--- src/rtl/stack_if.sv ---
// Bundle between the control unit (master) and the LIFO stack (slave).
//
// push/pop are level requests sampled on every rising clk edge; there is no
// ready back-pressure. A request always completes in the cycle it is
// presented. Overflow and underflow are reported through the sticky ovf/unf
// flags, and the request is otherwise ignored. dout, count, empty and full
// reflect the current registered stack state combinationally.
interface stack_if #(
    parameter int WIDTH = 16,
    parameter int DEPTH = 16
);
    localparam int CW = $clog2(DEPTH + 1);

    logic             push;
    logic             pop;
    logic [WIDTH-1:0] din;
    logic             clr_err;
    logic [WIDTH-1:0] dout;
    logic [CW-1:0]    count;
    logic             empty;
    logic             full;
    logic             ovf;
    logic             unf;

    modport master (
        output push, pop, din, clr_err,
        input  dout, count, empty, full, ovf, unf
    );

    modport slave (
        input  push, pop, din, clr_err,
        output dout, count, empty, full, ovf, unf
    );
endinterface

--- src/rtl/stack_unit.sv ---
// LIFO operand stack: DEPTH x WIDTH register storage with a combinational
// top-of-stack read, so a pop and its register write-back fit in one cycle.
// A push and a pop together replace the top entry. Error flags are sticky.
module stack_unit #(
    parameter int WIDTH = 16,
    parameter int DEPTH = 16
) (
    input logic     clk,
    input logic     rst,
    stack_if.slave  bus
);
    localparam int AW = (DEPTH > 1) ? $clog2(DEPTH) : 1;
    localparam int CW = $clog2(DEPTH + 1);

    logic [WIDTH-1:0] mem_q [DEPTH];

    logic [CW-1:0] count_q, count_d;
    logic          ovf_q, ovf_d;
    logic          unf_q, unf_d;

    logic          is_empty;
    logic          is_full;
    logic [AW-1:0] top_idx;
    logic          wr_en;
    logic [AW-1:0] wr_addr;

    assign is_empty = (count_q == '0);
    assign is_full  = (count_q == CW'(DEPTH));
    assign top_idx  = AW'(count_q - CW'(1));

    // Next-state decode for count, sticky flags and the single storage write port.
    always_comb begin
        count_d = count_q;
        ovf_d   = ovf_q & ~bus.clr_err;
        unf_d   = unf_q & ~bus.clr_err;
        wr_en   = 1'b0;
        wr_addr = top_idx;
        if (bus.push && bus.pop && !is_empty) begin
            // Replace-top: count is unchanged and no error can occur.
            wr_en   = 1'b1;
            wr_addr = top_idx;
        end else if (bus.push) begin
            // Also covers push+pop on an empty stack.
            if (!is_full) begin
                wr_en   = 1'b1;
                wr_addr = count_q[AW-1:0];
                count_d = count_q + CW'(1);
            end else begin
                ovf_d = 1'b1;
            end
        end else if (bus.pop) begin
            if (!is_empty) begin
                count_d = count_q - CW'(1);
            end else begin
                unf_d = 1'b1;
            end
        end
    end

    // Storage array: not reset, because entries above count are never observed.
    always_ff @(posedge clk) begin
        if (wr_en) begin
            mem_q[wr_addr] <= bus.din;
        end
    end

    // Occupancy and sticky error flags.
    always_ff @(posedge clk or posedge rst) begin
        if (rst) begin
            count_q <= '0;
            ovf_q   <= 1'b0;
            unf_q   <= 1'b0;
        end else begin
            count_q <= count_d;
            ovf_q   <= ovf_d;
            unf_q   <= unf_d;
        end
    end

    assign bus.dout  = is_empty ? '0 : mem_q[top_idx];
    assign bus.count = count_q;
    assign bus.empty = is_empty;
    assign bus.full  = is_full;
    assign bus.ovf   = ovf_q;
    assign bus.unf   = unf_q;
endmodule

--- src/flat_wrapper.sv ---
// flat-port wrapper written by rule: the top's interface ports become plain ports
module stack_unit_flat 
#(
    parameter int WIDTH = 16,
    parameter int DEPTH = 16
)
  (clk, rst, bus_push, bus_pop, bus_din, bus_clr_err, bus_dout, bus_count, bus_empty, bus_full, bus_ovf, bus_unf);
  stack_if #(.WIDTH(WIDTH), .DEPTH(DEPTH)) bus_i ();
  input logic clk;
  input logic rst;
  input wire logic [$bits(bus_i.push)-1:0] bus_push;
  input wire logic [$bits(bus_i.pop)-1:0] bus_pop;
  input wire logic [$bits(bus_i.din)-1:0] bus_din;
  input wire logic [$bits(bus_i.clr_err)-1:0] bus_clr_err;
  output wire logic [$bits(bus_i.dout)-1:0] bus_dout;
  output wire logic [$bits(bus_i.count)-1:0] bus_count;
  output wire logic [$bits(bus_i.empty)-1:0] bus_empty;
  output wire logic [$bits(bus_i.full)-1:0] bus_full;
  output wire logic [$bits(bus_i.ovf)-1:0] bus_ovf;
  output wire logic [$bits(bus_i.unf)-1:0] bus_unf;
  assign bus_i.push = bus_push;
  assign bus_i.pop = bus_pop;
  assign bus_i.din = bus_din;
  assign bus_i.clr_err = bus_clr_err;
  assign bus_dout = bus_i.dout;
  assign bus_count = bus_i.count;
  assign bus_empty = bus_i.empty;
  assign bus_full = bus_i.full;
  assign bus_ovf = bus_i.ovf;
  assign bus_unf = bus_i.unf;
  stack_unit #(.WIDTH(WIDTH), .DEPTH(DEPTH)) u_core (.clk(clk), .rst(rst), .bus(bus_i));
endmodule
--- config.mk ---
export PLATFORM = asap7
export DESIGN_NAME = stack_unit_flat
export DESIGN_NICKNAME = d
export VERILOG_FILES = /design/src/rtl/stack_if.sv /design/src/rtl/stack_unit.sv /design/src/flat_wrapper.sv
export SDC_FILE = /design/constraint.sdc
export NUM_CORES = 1
export LEC_CHECK = 0
export ABC_AREA = 0
export BUFFER_PORTS_ARGS = -buffer_cell BUFx2_ASAP7_75t_R
export CAP_MARGIN = 20
export CORE_MARGIN = 1.2
export CORE_UTILIZATION = 67
export CORNER = BC
export CTS_CLUSTER_SIZE = 10
export DETAILED_ROUTE_END_ITERATION = 12
export PLACE_DENSITY = 0.87
export SETUP_SLACK_MARGIN = 50.0
export SYNTH_ARGS = -nofsm -noshare
export SYNTH_HDL_FRONTEND = slang
export SYNTH_SLANG_ARGS = --single-unit
--- constraint.sdc ---
# times in ps, capacitances in fF
create_clock -name clk -period 550 [get_ports clk]
set_input_delay 27.5 -clock clk [delete_from_list [all_inputs] [get_ports clk]]
set_output_delay 27.5 -clock clk [all_outputs]
set_load 1 [all_outputs]
# --- Yosys cells after proc, flatten, opt, wreduce, memory -nomap -nowiden ---
# Memories as Yosys holds them, arrays and structs flattened.
# Index checks and enable logic that the tools add are counted.
totals:
  ff_bits: 7
  ram_bits: 256
  output_inout_bits: 25
  word_cells: 39
  mem_count: 1
memory_table:
  columns: ["name", "words", "width", "rd", "rd_clocked_by_memory_dff", "wr", "line", "text"]
  rows:
  - ["u_core.mem_q", 16, 16, 1, 0, 1, "stack_unit.sv:15", "logic [WIDTH-1:0] mem_q [DEPTH];"]
op_classes:
  n_addsub: 2
  eq_ne: 3
  n_mux: 20
  bitwise: 4
  reduce_logical: 6
ops:
  columns: ["cell", "n"]
  rows:
  - ["5-bit 2-to-1 mux", 4]
  - ["16-bit 2-to-1 mux", 1]
  - ["1-bit 2-to-1 mux", 12]
  - ["4-bit 2-to-1 mux", 3]
  - ["5-bit by 1-bit adder with 5-bit output, second input constant", 1]
  - ["5-bit == test, second input constant", 1]
  - ["5-bit zero test", 1]
  - ["5-bit by 1-bit subtractor with 5-bit output, second input constant", 1]
  - ["2-bit != test, second input constant", 2]
  - ["4-bit AND reduction", 1]
  - ["1-bit AND", 2]
  - ["1-bit logical AND", 2]
  - ["1-bit NOT", 2]
  - ["2-bit nonzero test", 1]
  - ["1-bit zero test", 1]

# --- Logic depth before layout (Yosys ltp) ---
# Gate-level depths: netlist of run 1.
depth:
  depth_word: 6
  ltp_mapped: 9
  ltp_nobuf: 7

# --- Worst setup path after synthesis of run 1 ---
# No wires, ideal clock.
synth_timing:
  kind: "reg2out"
  start: "register u_core.count_q[1] (netlist: u_core.bus.count[1])"
  end: "output port bus_dout[1]"
  t_arrival_ps: 200.0
  t_required_ps: 522.5
  setup_slack_ps: 322.5
  path_stages_with_launch: 9
  cell_sequence: "DFFASRHQNx1 BUFx6f BUFx4f INVx3 BUFx2 OA33x2 OA211x2 OR4x1 AOI21x1"
synth_between:
  elab_chain_len: 3
synth_lines:
  columns: ["element", "line", "text"]
  rows:
  - ["start: declaration", "stack_unit.sv:17", "logic [CW-1:0] count_q, count_d;"]
  - ["start signal: assignment", "stack_unit.sv:74", "count_q <= count_d;"]
  - ["5-bit by 1-bit subtractor with 5-bit output", "stack_unit.sv:29", "assign top_idx = AW'(count_q - CW'(1));"]
  - ["memory 16 x 16 bit", null, null]
  - ["16-bit 2-to-1 mux *", "stack_unit.sv:80", "assign bus.dout = is_empty ? '0 : mem_q[top_idx];"]
  - ["end: declaration", "flat_wrapper.sv:15", "output wire logic [$bits(bus_i.dout)-1:0] bus_dout;"]
# Mark *: on every way between the ends. The rest lies on a longest branch, timed or not.

# --- Worst setup path in the final report of run 1 ---
layout_timing:
  start: "register u_core.count_q[1] (netlist: u_core.bus.count[1])"
  end: "output port bus_dout[2]"
# The elaborated chain is that of the path after synthesis.

==> results of run 1 <==
[cells in the final DEF (no fill, tap or decap), drive strengths merged, types with 8 or more instances in the layout]
| cell type | instances |
|---|---|
| AOI21 | 89 |
| AO221 | 11 |
| AND2 | 72 |
| XNOR2 | 10 |
| AOI211 | 8 |
| OA211 | 17 |
| AO21 | 196 |
| INV | 117 |
| DFFHQN | 256 |
| NAND2 | 99 |
| OR3 | 99 |
| OA222 | 25 |
| OA22 | 33 |
| BUF | 165 |
| OA21 | 126 |
| AND3 | 69 |
| AND4 | 18 |
[per-layer routing]
metal / GRT usage, % / routed length (um)
M7: 0 / 0
M6: 0 / 7
M5: 2.62 / 126
M4: 3.37 / 723
M3: 30.9 / 2250
M2: 33.8 / 1400
[worst min-delay path, cell delays in order]
cell and delay (ps):
BUFx2 10, BUFx2 11, BUFx2 11, BUFx2 13, OAI21x1 6, BUFx2 13
[kinds of logic (layout without fill, tap and decap cells)]
kind of cell,after synthesis,in the layout,synth area share (%)
AOI/OAI and AO/OA,517,517,30.3
and+or+nand+nor,377,377,18.4
DFF,263,263,41.3
buffers and inverters,252,282,9.15
xor gates and xnor gates,10,10,0.857
other,1,7,0.0234
[power breakdown]
group          total, mW  internal [mW]  switching [mW]
clock              0.527          0.281           0.246
combinational       2.30           1.17            1.13
sequential          1.66           1.40           0.260
total               4.48           2.84            1.63
[what timing repair did]
action / CTS / global route
endpoints found under the hold margin: 235 / 0
resized for setup: 0 / 1
hold buffers: 62 / 0
setup endpoints to repair: 0 / 5
[cell type report]
| cell class | count | share of cell area [%] |
|---|---|---|
| tap | 122 | 1.82 |
| inverter | 117 | 2.66 |
| tie | 7 | 0.157 |
| sequential | 263 | 39.6 |
| multi-input combinational | 904 | 47.5 |
| clock buffer | 40 | 3.14 |
| timing repair buffer | 125 | 5.17 |
[path summary, 6_finish.rpt]
path | start | endpoint | slack [ps]
worst min-delay path | bus_clr_err | u_core.bus.ovf$_DFF_PP0_ | 5
min in group asynchronous | rst | u_core.bus.count[1]$_DFFE_PP0P_ | 13
worst min register to register | u_core.mem_q[1][7]$_DFFE_PP_ | u_core.mem_q[1][7]$_DFFE_PP_ | 45
worst max register to register | u_core.bus.count[1]$_DFFE_PP0P_ | u_core.mem_q[1][5]$_DFFE_PP_ | 132
worst max-delay path | u_core.bus.count[1]$_DFFE_PP0P_ | bus_dout[2] | 57
max in group asynchronous | rst | u_core.bus.unf$_DFF_PP0_ | 520
[sequential cells by signal (all words and copies together) (netlist names)]
register          cells
u_core.mem_q        256
u_core.bus.ovf        1
u_core.bus.unf        1
u_core.bus.count      5
==> flow_summary.ini, run 1 <==
[finish]
antennaDiodeCount = 0
final_cell_area_sq_um = 195
syn2layout_area_growth_pct = 4.38
multiInputGateArea_sq_um = 92.7
drive_gt1_share_pct = 34.1
final_nets = 1469
final_util_pct = 71.3
fillCellCount = 1351
fin_cells = 1578
seqCellArea_sq_um = 77.3

[sta]
rsz0062_at_grt = false
setup_violations = 0
tightest_slew_ps = 258
timing.hold.ws_ps = 4.54
hold_violations = 0
worst_slack_ps = 56.7
setup_tns_ps = 0
max_clock_freq_ghz = 2.03
min_period_over_period_pct = 89.7
fin_crit_ps = 493
finalClockSkew_ps = 4.26
drv_slew = 0
maxSlewHeadroom_pct = 19.3

[clock_network]
clock_latency_ps = 76
numCtsBuffers = 30
cts_buffer_depth = 3
cts.htree.levels = 1
cts_root_buffer = BUFx4
cts.sinks = 263
cts.clk_slew.worst_paths_ps = 13
cts_tree = done
cts_setup_buffers = 0

[critical_path]
cp_slowest_stage_delay_ps = 70
required_ps = 523
r2r_cells = 6
path_depth = 7
path_buf_inv = 2
crit_family = simple AND/OR/NAND/NOR gates
startpoint_type = flip-flop
crit_slowest_cell = NAND2x2
cp.arrival_ps = 466
setup.worst_path.end_class = primary output
worst-setup-path-type = flip-flop to primary output
path_cells = BUFx6f > NAND2x2 > XNOR2x2 > AND4x1 > OAI21x1 > OA211x2 > BUFx2
crit_fanout = 89

[placement]
hpwl_um = 2580
gp_congestion = 0.571
io_buffers = 45
place_inst = 1475
dpl_worst_slack_ps = 196
post_dp_cell_area_sq_um = 184

[grt]
overflow = 0
grt_pass1_wl_um = 6770
grt_pass1_vias = 12245
grt_max_degree = 90
grt_use_total_pct = 14.5

[routing]
drtPass1Iterations = 4
routed_wl_um = 4510
dr_total_vias = 13829
drt_iter0_markers = 394
drc_errors = 0
vias_per_cell = 8.76
ant_nets = 0
wl_per_cell_um = 2.86

[synth]
synthTopCellsByArea = DFFHQNx1 (40%), AO21x1 (7.8%), OA21x2 (6.9%), AOI21x1 (5.5%), OR3x1 (4.6%)
synth.most_common_cell = DFFHQNx1
ys_seq_area_share_pct = 41.3
netlist_instances = 1420
avgSynthCellArea_sq_um = 0.132
synth.distinct_cells = 44
synth_top_cell_area_share_pct = 39.9
ys_warn_count = 1
synth_ff_type = DFFHQNx1
synth.largest_area_cell = DFFHQNx1
ys_ff_latch = 263
synthArstFlopShare_pct = 2.66
syn_area_sq_um = 187
ys_top_cells_by_count = DFFHQNx1 (256), AO21x1 (166), OA21x2 (126)

[power_and_ir_drop]
cellLeakagePower_nw = 113
p_per_area_mw_per_mm2 = 22900
power.total_mw = 4.48
vdd.ir_drop.worst_v = 0.0100

[floorplanning]
placementRows = 61
fp.dieH_um = 19.1
num_io_pins = 46
initial_utilization_pct = 68.3
dieArea_sq_um = 365
die_width_um = 19.1
core_area_sq_um = 274

[job]
maxCapViolCount = 0

[min_path]
hold_path_class = input port to flip-flop
hold_path_depth = 6

[run_status]
status = finished, final reports clean
(Power assumes the default switching activity.)
==> inputs of run 2 (changes only) <==
Settings changed: CELL_PAD_IN_SITES_DETAIL_PLACEMENT set to 1, CELL_PAD_IN_SITES_GLOBAL_PLACEMENT set to 1, CORE_UTILIZATION 67 to 54, PLACE_DENSITY 0.87 to unset, PLACE_DENSITY_LB_ADDON set to 0.1.
==> flow_summary.ini, run 2 (synthesis results as in run 1) <==
[clock_network]
cts.clk_slew.worst_paths_ps = 13
cts_resized = 0
clock_latency_ps = 78
cts_tree = done
cts_setup_buffers = 0
cts.htree.levels = 1
hold_buffers = 62
numCtsBuffers = 31
cts.sinks = 263
cts_root_buffer = BUFx4
cts_buffer_depth = 3

[sta]
hold_violations = 0
setup_violations = 0
rsz0062_at_grt = false
min_period_over_period_pct = 80.1
tightest_slew_ps = 183
maxSlewHeadroom_pct = 42.8
timing.hold.ws_ps = 3.14
finalClockSkew_ps = 5.66
drv_slew = 0
fin_crit_ps = 440
setup_tns_ps = 0
max_clock_freq_ghz = 2.27

[finish]
syn2layout_area_growth_pct = 4.79
largest_reg_flops = 256
final_cell_mix = DFFHQNx1 (256), AO21x1 (166), OA21x2 (126)
drive_gt1_share_pct = 34.5
final_nets = 1476
top_register = u_core.mem_q
final_common_cell = DFFHQNx1
final_cell_area_sq_um = 196
antennaDiodeCount = 0

[floorplanning]
core_area_sq_um = 340
num_io_pins = 46
initial_utilization_pct = 55.0
fp.dieH_um = 21.0
dieArea_sq_um = 442
die_width_um = 21.0
placementRows = 68

[critical_path]
reg2reg_slack_ps = 188
cp_slowest_stage_delay_ps = 66
required_ps = 523
cp.arrival_ps = 413
crit_slowest_cell = NAND2x1
setup.worst_path.end_class = primary output
worst-setup-path-type = flip-flop to primary output
startpoint_type = flip-flop
path_cells = BUFx6f > NAND2x1 > AND2x2 > OA222x2 > AO21x1 > AOI211x1 > BUFx2
crit_fanout = 78

[placement]
gp_congestion = 0.570
hpwl_um = 3030
io_buffers = 45
post_dp_cell_area_sq_um = 185

[routing]
ant_nets = 0
routed_wl_um = 5130
wl_per_cell_um = 3.20
drt_iter0_markers = 291
vias_per_cell = 8.60
drtPass1Iterations = 4
drc_errors = 0
dr_total_vias = 13782

[grt]
overflow = 0
grt_use_total_pct = 13.8
grt_max_degree = 79
grt_pass1_wl_um = 7470
grt_pass1_vias = 12401

[job]
maxCapViolCount = 0

[power_and_ir_drop]
vdd.ir_drop.worst_v = 0.00534
p_per_area_mw_per_mm2 = 23000
cellLeakagePower_nw = 113

[min_path]
hold_path_class = input port to flip-flop

[run_status]
status = finished, final reports clean
run 2: changes by cell type in the layout (fill, tap and decap cells not counted), sizes merged:
cell,change
INV,+2
BUF,+9
run 2: report_power, final:
| part | internal, mW | switching (mW) | total (mW) |
|---|---|---|---|
| Clock | 0.281 | 0.255 | 0.536 |
| Sequential | 1.40 | 0.262 | 1.66 |
| Combinational | 1.15 | 1.16 | 2.31 |
run 2: worst max-delay path: cells and delay by family (launching register included):
kind            cells  cell delay, ps
flops               1              46
buf+inv             2              57
compound gates      3              77
simple gates        2             128
run 2: final cells by class:
class,count,area (sq um)
multi-input cells,904,92.7
flip-flops and latches,263,77.3
clock buffers,43,6.25
well taps,136,3.97
inverters,117,5.19
repair buffers,131,10.3
tie cells,7,0.306
fillers,2389,144
clock inverters,2,0.117
run 2: per-layer routing:
| layer | up-vias | share of wire (%) | wire (um) | GRT usage [%] |
|---|---|---|---|---|
| M7 | - | 0 | 0 | 0 |
| M6 | 0 | 0 | 0 | 0 |
| M5 | 0 | 2.5 | 129 | 2.11 |
| M4 | 130 | 12 | 626 | 3.63 |
| M3 | 919 | 48 | 2480 | 28.5 |
| M2 | 7750 | 37 | 1900 | 32.8 |
| M1 | 4983 | - | - | - |
run 2: path summary, 6_finish.rpt:
kind                                                  from                         endpoint  cells past startpoint
min reg2reg                  u_core.mem_q[13][8]$_DFFE_PP_    u_core.mem_q[13][8]$_DFFE_PP_                      2
max reg2reg                u_core.bus.count[1]$_DFFE_PP0P_     u_core.mem_q[7][8]$_DFFE_PP_                      6
min in group asynchronous                              rst  u_core.bus.count[2]$_DFFE_PP0P_                      7
min                                            bus_clr_err         u_core.bus.ovf$_DFF_PP0_                      6
max                        u_core.bus.count[0]$_DFFE_PP0P_                      bus_dout[7]                      7
max in group asynchronous                              rst         u_core.bus.ovf$_DFF_PP0_                      7
run 2: stage by stage:
step	instances	total power, mW	setup slack (ps)	utilization [%]
floorplan	1426	3.64	322	-
global placement	1494	3.93	206	54.4
detailed placement	1496	3.96	204	54.5
CTS	1603	4.49	119	57.7
global route	1603	4.63	80.3	57.7
finish	1603	4.51	110	57.7
==> inputs of run 3 (changes only) <==
Settings changed: CORE_UTILIZATION 54 to 50.
Clock period 550 ps to 420 ps, I/O delays scaled along.
==> flow_summary.ini, run 3 (synthesis results as in run 1) <==
[critical_path]
reg2reg_from = u_core.bus.count[0]$_DFFE_PP0P_
path_cells = BUFx4 > AND2x2 > OA33x2 > OA211x2 > OR4x1 > AOI21x1 > BUFx2
cp_slowest_stage_delay_ps = 58
crit_start = u_core.bus.count[0]$_DFFE_PP0P_
r2r_cells = 7
critical_path.endpoint = bus_dout[1]
setup.worst_path.end_class = primary output
required_ps = 399
cp.arrival_ps = 341
crit_fanout = 50
startpoint_type = flip-flop
reg2reg_to = u_core.mem_q[12][1]$_DFFE_PP_
worst-setup-path-type = flip-flop to primary output
crit_slowest_cell = DFFASRHQNx1
reg2reg_slack_ps = 105

[finish]
largest_reg_flops = 256
antennaDiodeCount = 0
final_cell_mix = DFFHQNx1 (256), AO21x1 (166), OA21x2 (126)
seqCellArea_sq_um = 77.3
fin_cells = 1629
final_nets = 1493
fillCellCount = 2496
final_common_cell = DFFHQNx1
top_register = u_core.mem_q
multiInputGateArea_sq_um = 92.9
drive_gt1_share_pct = 35.6
syn2layout_area_growth_pct = 6.16

[power_and_ir_drop]
p_per_area_mw_per_mm2 = 30300
cellLeakagePower_nw = 116
power.total_mw = 6.02
vdd.ir_drop.worst_v = 0.00697

[routing]
routed_wl_um = 5450
drc_errors = 0
drt_iter0_markers = 295
ant_nets = 0
wl_per_cell_um = 3.35
dr_total_vias = 14302
vias_per_cell = 8.78
drtPass1Iterations = 4

[grt]
grt_use_total_pct = 13.5
grt_max_degree = 51
overflow = 0
grt_pass1_wl_um = 7840
grt_pass1_vias = 12681

[min_path]
worstHoldStart = bus_push
hold_path_class = input port to flip-flop

[job]
maxCapViolCount = 0

[sta]
hold_violations = 0
tightest_slew_ps = 147
maxSlewHeadroom_pct = 54.1
setup_tns_ps = 0
fin_crit_ps = 362
drv_slew = 0
max_clock_freq_ghz = 2.76
finalClockSkew_ps = 4.51
min_period_over_period_pct = 86.2
setup_violations = 0
worst_slack_ps = 58.1
rsz0062_at_grt = false

[floorplanning]
core_area_sq_um = 370
die_width_um = 21.7
fp.dieH_um = 21.7
initial_utilization_pct = 50.6
dieArea_sq_um = 473
num_io_pins = 46
placementRows = 71

[placement]
dpl_worst_slack_ps = 104
io_buffers = 45
hpwl_um = 3220
place_inst = 1508
gp_congestion = 0.564

[clock_network]
clock_latency_ps = 73
cts.clk_slew.worst_paths_ps = 13
cts_buffer_depth = 3
numCtsBuffers = 34
cts_root_buffer = BUFx4
cts.sinks = 263
cts.htree.levels = 2
cts_tree = done

[run_status]
status = finished, final reports clean
-- run 3: critical path, delay by kind of cell (launching register included) --
family,cells,cell delay (ps)
AND/OR/NAND/NOR,2,59
AO/OA/AOI/OAI,3,67
flip-flops,1,58
buffers and inverters,2,70
-- run 3: area by class of cell --
cell class	count	share of cell area, %
Clock inverter	3	0.125
Sequential cell	263	38.9
Timing Repair Buffer	145	5.86
Multi-Input combinational cell	904	46.7
Inverter	117	2.61
Tap cell	142	2.08
Clock buffer	48	3.51
Tie cell	7	0.154
-- run 3: worst min path at each step --
stage	cells after the start	slack, ps	to
finish	5	4	u_core.bus.count[3]$_DFFE_PP0P_
CTS	5	2	u_core.bus.count[3]$_DFFE_PP0P_
floorplan	1	17	u_core.bus.ovf$_DFF_PP0_
detailed placement	2	31	u_core.bus.ovf$_DFF_PP0_
global placement	2	30	u_core.bus.ovf$_DFF_PP0_
global route	5	0.9	u_core.bus.count[3]$_DFFE_PP0P_
-- run 3: repair_timing --
item / in CTS / in global routing
pin swaps: 1 / 0
endpoints found under the setup margin: 16 / 12
setup buffers: 7 / 0
resized for setup: 3 / 2
hold buffers: 63 / 0
hold endpoints to repair: 250 / 0
-- run 3: through the flow --
step | utilization (%) | hold slack (ps) | instance area [sq um]
finish | 53.8 | 4.45 | 199
global placement | 50.2 | 29.9 | 186
CTS | 53.7 | 2.28 | 199
detailed placement | 50.3 | 30.5 | 186
global route | 53.8 | 0.905 | 199
floorplan | - | 16.7 | 187
-- run 3: report_power, final --
part           switching (mW)  internal (mW)  leakage, nW
registers               0.327           1.83         39.2
clock network           0.352          0.408         5.95
logic                    1.56           1.54         70.5
total                    2.24           3.78          116
-- run 3: metal layers --
metal  vias to the layer above  wire length, um  GRT usage (%)
M4                         136              536           2.77
M1                        5020                -              -
M5                           0              160           2.96
M3                         923             2680           28.0
M6                           0                0              0
M2                        8223             2070           31.6
M7                           -                0              0
